===== src/rtl/branch_predictor_pkg.sv =====
// Shared constants and helpers for the dynamic branch predictor and the
// pipeline registers that carry the prediction down to EX.
package branch_predictor_pkg;

  localparam int PC_W    = 32;
  localparam int TGT_LSB = 2;
  localparam int TGT_W   = PC_W - TGT_LSB;

  // One operation per cycle on a saturating counter; LOAD wins by construction.
  typedef enum logic [1:0] {
    CTR_HOLD = 2'd0,
    CTR_INC  = 2'd1,
    CTR_DEC  = 2'd2,
    CTR_LOAD = 2'd3
  } ctr_op_e;

  // Freshly allocated entries start weakly taken: only the MSB set.
  function automatic int unsigned ctr_weak_taken(input int unsigned width);
    return 32'd1 << (width - 1);
  endfunction

endpackage


===== src/rtl/branch_predictor_sat_counter.sv =====
// Saturating up/down counter with parallel load; used for the per-entry
// direction counters and for both statistics counters.
module sat_counter
  import branch_predictor_pkg::*;
#(
  parameter int WIDTH = 2
) (
  input  logic             clk,
  input  logic             reset,
  input  ctr_op_e          op,
  input  logic [WIDTH-1:0] load_val,
  output logic [WIDTH-1:0] count
);

  always_ff @(posedge clk) begin
    if (reset) begin
      count <= '0;
    end else begin
      case (op)
        CTR_INC:  if (count != '1) count <= count + WIDTH'(1);
        CTR_DEC:  if (count != '0) count <= count - WIDTH'(1);
        CTR_LOAD: count <= load_val;
        default:  count <= count;
      endcase
    end
  end

endmodule


===== src/rtl/branch_predictor.sv =====
// Direct-mapped BTB with per-entry saturating direction counters: predicts
// at fetch, trains and detects mispredictions on branches resolved in EX.
module branch_predictor
  import branch_predictor_pkg::*;
#(
  parameter int ENTRIES = 64,
  parameter int TAG_W   = 8,
  parameter int CTR_W   = 2,
  parameter int CNT_W   = 16
) (
  input  logic            clk,
  input  logic            reset,
  input  logic            bp_en,
  input  logic [PC_W-1:0] if_pc,
  output logic            pred_taken,
  output logic [PC_W-1:0] pred_target,
  input  logic            upd_valid,
  input  logic [PC_W-1:0] upd_pc,
  input  logic            upd_taken,
  input  logic [PC_W-1:0] upd_target,
  input  logic            upd_pred_taken,
  input  logic [PC_W-1:0] upd_pred_target,
  output logic            mispredict,
  output logic [PC_W-1:0] redirect_pc,
  output logic [CNT_W-1:0] branch_cnt,
  output logic [CNT_W-1:0] mispred_cnt
);

  localparam int IDX_W = $clog2(ENTRIES);
  localparam logic [CTR_W-1:0] WEAK_TAKEN = CTR_W'(ctr_weak_taken(CTR_W));

  logic             valid   [ENTRIES];
  logic [TAG_W-1:0] tags    [ENTRIES];
  logic [TGT_W-1:0] targets [ENTRIES];
  logic [CTR_W-1:0] ctrs    [ENTRIES];

  logic [IDX_W-1:0] if_idx;
  logic [TAG_W-1:0] if_tag;
  logic             if_hit;
  logic [IDX_W-1:0] upd_idx;
  logic [TAG_W-1:0] upd_tag;
  logic             upd_hit;
  logic             unused_pc_bits;

  assign if_idx  = if_pc[IDX_W+1:2];
  assign if_tag  = if_pc[IDX_W+TAG_W+1:IDX_W+2];
  assign upd_idx = upd_pc[IDX_W+1:2];
  assign upd_tag = upd_pc[IDX_W+TAG_W+1:IDX_W+2];
  assign unused_pc_bits = ^{if_pc[1:0], if_pc >> (IDX_W + TAG_W + 2)};

  // Lookup reads the stored entry directly, so a same-cycle update is not seen.
  assign if_hit      = valid[if_idx] && (tags[if_idx] == if_tag);
  assign pred_taken  = bp_en && !reset && if_hit && ctrs[if_idx][CTR_W-1];
  assign pred_target = pred_taken ? {targets[if_idx], 2'b00} : '0;

  assign upd_hit = valid[upd_idx] && (tags[upd_idx] == upd_tag);

  always_comb begin
    mispredict  = 1'b0;
    redirect_pc = '0;
    if (upd_valid) begin
      mispredict  = (upd_taken != upd_pred_taken) ||
                    (upd_taken && (upd_target != upd_pred_target));
      redirect_pc = upd_taken ? upd_target : upd_pc + PC_W'(4);
    end
  end

  // Taken branches either refresh the target of a hit or evict whatever lives at the index.
  always_ff @(posedge clk) begin
    if (reset) begin
      for (int i = 0; i < ENTRIES; i++) valid[i] <= 1'b0;
    end else if (upd_valid && upd_taken) begin
      valid[upd_idx]   <= 1'b1;
      tags[upd_idx]    <= upd_tag;
      targets[upd_idx] <= upd_target[PC_W-1:TGT_LSB];
    end
  end

  for (genvar i = 0; i < ENTRIES; i++) begin : g_entry
    ctr_op_e op;

    always_comb begin
      op = CTR_HOLD;
      if (upd_valid && (upd_idx == IDX_W'(i))) begin
        if (upd_hit)        op = upd_taken ? CTR_INC : CTR_DEC;
        else if (upd_taken) op = CTR_LOAD;
      end
    end

    sat_counter #(.WIDTH(CTR_W)) u_ctr (
      .clk      (clk),
      .reset    (reset),
      .op       (op),
      .load_val (WEAK_TAKEN),
      .count    (ctrs[i])
    );
  end

  ctr_op_e branch_op;
  ctr_op_e mispred_op;

  assign branch_op  = upd_valid  ? CTR_INC : CTR_HOLD;
  assign mispred_op = mispredict ? CTR_INC : CTR_HOLD;

  sat_counter #(.WIDTH(CNT_W)) u_branch_cnt (
    .clk      (clk),
    .reset    (reset),
    .op       (branch_op),
    .load_val ('0),
    .count    (branch_cnt)
  );

  sat_counter #(.WIDTH(CNT_W)) u_mispred_cnt (
    .clk      (clk),
    .reset    (reset),
    .op       (mispred_op),
    .load_val ('0),
    .count    (mispred_cnt)
  );

endmodule


===== config.mk =====
export PLATFORM = ihp-sg13g2
export DESIGN_NAME = branch_predictor
export DESIGN_NICKNAME = d
export VERILOG_FILES = /design/src/rtl/branch_predictor_pkg.sv /design/src/rtl/branch_predictor_sat_counter.sv /design/src/rtl/branch_predictor.sv
export SDC_FILE = /design/constraint.sdc
export NUM_CORES = 2
export LEC_CHECK = 0
export BUFFER_PORTS_ARGS = -buffer_cell sg13g2_buf_2
export CAP_MARGIN = 20
export CORE_MARGIN = 35
export CORE_UTILIZATION = 45
export CTS_CLUSTER_DIAMETER = 50
export DETAILED_ROUTE_END_ITERATION = 16
export HOLD_SLACK_MARGIN = 0.05
export SKIP_LAST_GASP = 1
export SLEW_MARGIN = 20
export SYNTH_ARGS = -nofsm -noshare
export SYNTH_HDL_FRONTEND = slang
export SYNTH_SLANG_ARGS = --single-unit

===== constraint.sdc =====
create_clock -name clk -period 3.9 [get_ports clk]
set_clock_uncertainty 0.1 [all_clocks]
set_input_delay 0.78 -clock clk [delete_from_list [all_inputs] [get_ports clk]]
set_output_delay 0.78 -clock clk [all_outputs]
set_load 0.01 [all_outputs]

==> flow_summary.html <==
<table>
<tr><th>Metric</th><th>Value</th></tr>
<tr><th colspan="2">Placement</th></tr>
<tr><td>Final RePlAce weighted congestion</td><td>about 0.49</td></tr>
<tr><td>Pre-CTS setup slack</td><td>-0.861 ns</td></tr>
<tr><td>Half-perimeter wire length after detailed placement</td><td>around 450,000 um</td></tr>
<tr><td>Port buffer count</td><td>211</td></tr>
<tr><th colspan="2">GRT</th></tr>
<tr><td>First-pass GRT wire length</td><td>slightly above 800,000 um</td></tr>
<tr><td>Total track usage</td><td>11.5%</td></tr>
<tr><td>Number of antenna violations at the first check in global routing</td><td>29</td></tr>
<tr><td>Number of global-route vias before repair</td><td>around 90,000</td></tr>
<tr><td>Maximum number of pins on one net before global-route repair</td><td>17</td></tr>
<tr><td>Global-route congestion overflow total</td><td>0</td></tr>
<tr><th colspan="2">Clock network</th></tr>
<tr><td>Clock transition at path regs</td><td>0.02 ns</td></tr>
<tr><td>Clock tree from TritonCTS</td><td>done</td></tr>
<tr><td>Max Buffers Root-to-Sink</td><td>4</td></tr>
<tr><td>Number of buffers created by CTS</td><td>500</td></tr>
<tr><td>Clock Latency Late Sink</td><td>between 0.5 and 0.6 ns</td></tr>
<tr><td>Clk sinks</td><td>2,656</td></tr>
<tr><td>H-tree lvl count</td><td>6</td></tr>
<tr><td>Master cell of the clock root buffer</td><td>buf_16</td></tr>
<tr><th colspan="2">Synthesis</th></tr>
<tr><td>Warning count from the yosys run</td><td>1</td></tr>
<tr><td>Area of the mapped netlist</td><td>around 0.24 mm2</td></tr>
<tr><td>#FFs+latches synth</td><td>approximately 2,700</td></tr>
<tr><td>Register area share after synthesis</td><td>between 50% and 60%</td></tr>
<tr><td>Top cells by area in the synthesized netlist</td><td>dfrbpq_1, mux2_1, mux4_1</td></tr>
<tr><td>Cell count after synthesis</td><td>between 9,000 and 10,000</td></tr>
<tr><td>Share of the synthesized area in the top cell type</td><td>between 50 and 60%</td></tr>
<tr><td>Distinct cells, synth</td><td>37</td></tr>
<tr><td>Dominant cell type by area after synthesis</td><td>dfrbpq_1</td></tr>
<tr><td>Flip-flop cell with the highest count after synthesis</td><td>dfrbpq_1</td></tr>
<tr><td>Syn avg cell area</td><td>between 20 and 30 um2</td></tr>
<tr><th colspan="2">Drt</th></tr>
<tr><td>Via total after detailed routing</td><td>86,185</td></tr>
<tr><td>Number of antenna-violating nets in the routed design</td><td>0</td></tr>
<tr><td>Starting DRT DRC Count</td><td>about 5,400</td></tr>
<tr><td>Routed WL</td><td>slightly below 600,000 um</td></tr>
<tr><td>Routed length per placed instance</td><td>44.2 um</td></tr>
<tr><td>Wire length on Metal4</td><td>19,200 um</td></tr>
<tr><td>Wire length on Metal2</td><td>around 310,000 um</td></tr>
<tr><td>Metal3 WL</td><td>260,000 um</td></tr>
<tr><td>First-pass iteration count of the detailed router</td><td>7</td></tr>
<tr><td>Vias per cell</td><td>6.41</td></tr>
<tr><td>DRC violation count after routing</td><td>0</td></tr>
<tr><th colspan="2">Worst hold path</th></tr>
<tr><td>Hold path start</td><td>valid[36]$_DFF_P_</td></tr>
<tr><td>Tightest Hold Check Type</td><td>reg2reg</td></tr>
<tr><td>Min-Delay Path Depth</td><td>2</td></tr>
<tr><td>Endpoint with the worst hold slack</td><td>valid[36]$_DFF_P_</td></tr>
<tr><th colspan="2">Timing</th></tr>
<tr><td>Hold Violations, Final</td><td>0</td></tr>
<tr><td>FMAX</td><td>~240 MHz</td></tr>
<tr><td>Final Slew Violations</td><td>0</td></tr>
<tr><td>Slew HR</td><td>between 60 and 70%</td></tr>
<tr><td>Min Tclk post-route</td><td>4.17 ns</td></tr>
<tr><td>Fraction of the cycle the final worst path needs</td><td>107%</td></tr>
<tr><td>Setup slack of the critical path after layout</td><td>-0.270 ns</td></tr>
<tr><td>Unrepaired setup endpoints after global routing</td><td>true</td></tr>
<tr><td>Actual slew at the worst max-slew pin</td><td>approximately 0.78 ns</td></tr>
<tr><td>Count of final setup violators</td><td>31</td></tr>
<tr><td>Final Hold Slack</td><td>0.201 ns</td></tr>
<tr><td>Max-fanout violation count</td><td>8</td></tr>
<tr><th colspan="2">Floorplanning</th></tr>
<tr><td>Placeable core region</td><td>between 0.5 and 0.6 mm2</td></tr>
<tr><td>TAP cells</td><td>0</td></tr>
<tr><td>X dimension of the die</td><td>between 700 and 800 um</td></tr>
<tr><td>Standard-cell rows</td><td>about 190</td></tr>
<tr><td>Top-level I/O count</td><td>232</td></tr>
<tr><td>Starting Density</td><td>a little under half</td></tr>
<tr><td>Die Area</td><td>between 0.6 and 0.7 mm2</td></tr>
<tr><td>DIE HEIGHT</td><td>between 700 and 800 um</td></tr>
<tr><th colspan="2">Final layout</th></tr>
<tr><td>Fraction of layout instances using a drive strength above 1</td><td>a little under an eighth</td></tr>
<tr><td>Area overhead of the layout relative to synthesis</td><td>23.3%</td></tr>
<tr><td>Filler Cells Inserted</td><td>roughly 26,000</td></tr>
<tr><td>Net count of the finished layout</td><td>13,239</td></tr>
<tr><td>Core occupancy in the finished layout</td><td>between 50% and 60%</td></tr>
<tr><th colspan="2">Power and ir drop</th></tr>
<tr><td>Overall power after layout</td><td>approximately 75,000 uW</td></tr>
<tr><td>Net load switching power</td><td>roughly 12,000 uW</td></tr>
<tr><td>Switch share</td><td>16.5%</td></tr>
<tr><td>Worst IR drop on VDD</td><td>about 14,000 uV</td></tr>
<tr><td>Part of the power in combinational logic</td><td>about 5.4%</td></tr>
<tr><td>Part of the total power dissipated in sequential elements</td><td>52.5%</td></tr>
<tr><td>P per Cell Area</td><td>253 mW/mm2</td></tr>
<tr><td>Clock network fraction of design power</td><td>between 40% and 50%</td></tr>
<tr><td>Internal Dissipation</td><td>between 60,000 and 70,000 uW</td></tr>
<tr><td>Pleak</td><td>approximately 17 uW</td></tr>
<tr><th colspan="2">Worst setup path</th></tr>
<tr><td>Reg-to-reg slack, setup</td><td>roughly 1.4 ns</td></tr>
<tr><td>CP arrival</td><td>3.29 ns</td></tr>
<tr><td>Endpoint kind of the worst setup timing path</td><td>output port</td></tr>
<tr><td>Startpoint class of the critical path</td><td>input pin</td></tr>
<tr><td>R2r startpoint</td><td>tags[50][7]$_DFFE_PP_</td></tr>
<tr><td>Type of the worst setup path</td><td>in2out</td></tr>
<tr><td>Worst Reg2Reg Path Length in Cells</td><td>14</td></tr>
<tr><td>Worst endpoint required time</td><td>~3 ns</td></tr>
<tr><td>Crit Reg-Reg Endpoint</td><td>g_entry[57].u_ctr.count[0]$_SDFFE_PP0P_</td></tr>
<tr><td>Largest fanout of any net on the critical path</td><td>7</td></tr>
<tr><th colspan="2">Job</th></tr>
<tr><td>Max cap viols</td><td>0</td></tr>
<tr><th colspan="2">Outcome</th></tr>
<tr><td>Violations in the final reports</td><td>fanout limit, setup timing</td></tr>
<tr><td>Run status</td><td>finished with violations</td></tr>
</table>
[power by group through the flow]
stage               Sequential [uW]  Clock, uW  Combinational [uW]
detailed placement            39400          0                3920
global placement              39400          0                3860
CTS                           39100      31400                3970
floorplan                     39200          0                3050
global route                  39200      32500                4310
finish                        39200      31400                4040
[worst max path at each step]
stage / startpoint / endpoint / slack (ns) / depth (start not counted)
2_1_floorplan: upd_pc[3] / redirect_pc[31] / 0.45 / 15
3_3_place_gp: if_pc[2] / pred_target[9] / -0.69 / 18
3_5_place_dp: if_pc[4] / pred_target[9] / -0.86 / 21
4_1_cts: if_pc[4] / pred_target[19] / -0.38 / 19
5_1_grt: if_pc[4] / pred_target[9] / -0.52 / 19
6_report: if_pc[4] / pred_target[9] / -0.27 / 17
[stage by stage]
stage	TNS, ns	std cells	instance area (um2)
6_report	-7.28	13440	295000
3_3_place_gp	-17.50	12591	267000
3_5_place_dp	-22.72	12593	267000
2_1_floorplan	0	11940	259000
5_1_grt	-14.61	13426	295000
4_1_cts	-10.11	13416	295000
[synthesized netlist by cell type, types with 6 or more instances]
cell type  instances
nor4_1            26
buf_8             16
o21ai_1          376
nor2_1           241
nand2_1          418
a22oi_1           24
dfrbpq_1        2656
mux4_1           884
nand4_1           21
a21oi_1          274
and2_1            54
a21o_1             7
buf_4            199
nor3_1            45
nand3_1           91
xor2_1            72
inv_1             65
xnor2_1           35
buf_1            651
nand2b_1         124
and3_1             7
a221oi_1           6
nor2b_1           42
buf_2            315
mux2_1          2612
[area by class of cell]
cell class / instances / area [um2] / area share [%]
antenna: 18 / 98.0 / 0.0332
multi-input combinational: 5379 / 98000 / 33.2
tie: 2658 / 19300 / 6.54
clock inverter: 213 / 1490 / 0.506
timing repair buffer: 1845 / 19600 / 6.66
clock buffer: 606 / 26000 / 8.82
sequential: 2656 / 130000 / 44.1
inverter: 65 / 356 / 0.121
[kinds of logic (layout without fill, tap and decap cells)]
group / after synthesis / in the layout / synth area share [%]
XOR/XNOR: 107 / 107 / 0.649
AND/OR/NAND/NOR: 1088 / 1088 / 3.71
AO/OA/AOI/OAI: 688 / 688 / 2.65
flip-flops: 2656 / 2656 / 54.4
buffers and inverters: 1247 / 2729 / 4.70
multiplexers: 3496 / 3496 / 33.9
other: 2 / 2676 / 0.00607
[flip-flops by register name, summed over array words and instances, names as in the netlist]
name                 count
u_mispred_cnt.count     16
g_entry.u_ctr.count    128
tags                   512
u_branch_cnt.count      16
targets               1920
valid                   64
[worst max-delay path, stage by stage]
cell and delay [ns]:
buf_16 0.06, buf_2 0.11, buf_4 0.17, buf_8 0.13
buf_1 0.15, mux4_1 0.13, mux4_1 0.18, nor2b_1 0.16
a21oi_1 0.06, o21ai_1 0.28, xnor2_1 0.16, nand4_1 0.34
buf_8 0.20, buf_16 0.10, buf_16 0.07, nor2_2 0.07
buf_2 0.11
[routing by layer]
layer	track usage [%]	part of all wire [%]
Metal2	27.9	53
Metal4	0.472	3.2
Metal3	18.5	44
Metal5	0.0634	0.18
[layout by cell type (no fill, tap or decap), types with 7 or more instances in the layout]
master	instances
a21o_1	7
a21oi_1	269
a22oi_1	24
and2_1	54
and3_1	7
antennanp	18
buf_1	1001
buf_16	572
buf_2	489
buf_4	129
buf_8	260
dfrbpq_1	2656
inv_1	165
inv_2	77
inv_4	36
mux2_1	2612
mux4_1	884
nand2_1	418
nand2b_1	124
nand3_1	91
nand4_1	21
nor2_1	220
nor2_2	21
nor2b_1	34
nor2b_2	8
nor3_1	45
nor4_1	26
o21ai_1	376
tiehi	2656
xnor2_1	35
xor2_1	72
[what timing repair did]
action | in CTS | in global routing
endpoints found under the setup margin | 31 | 32
gates resized for setup | 74 | 16
hold buffers | 0 | 0
pin swaps | 17 | 6
hold endpoints to repair | 0 | 0
setup buffers | 8 | 6
No activity file was read; power rests on OpenSTA's default activity.
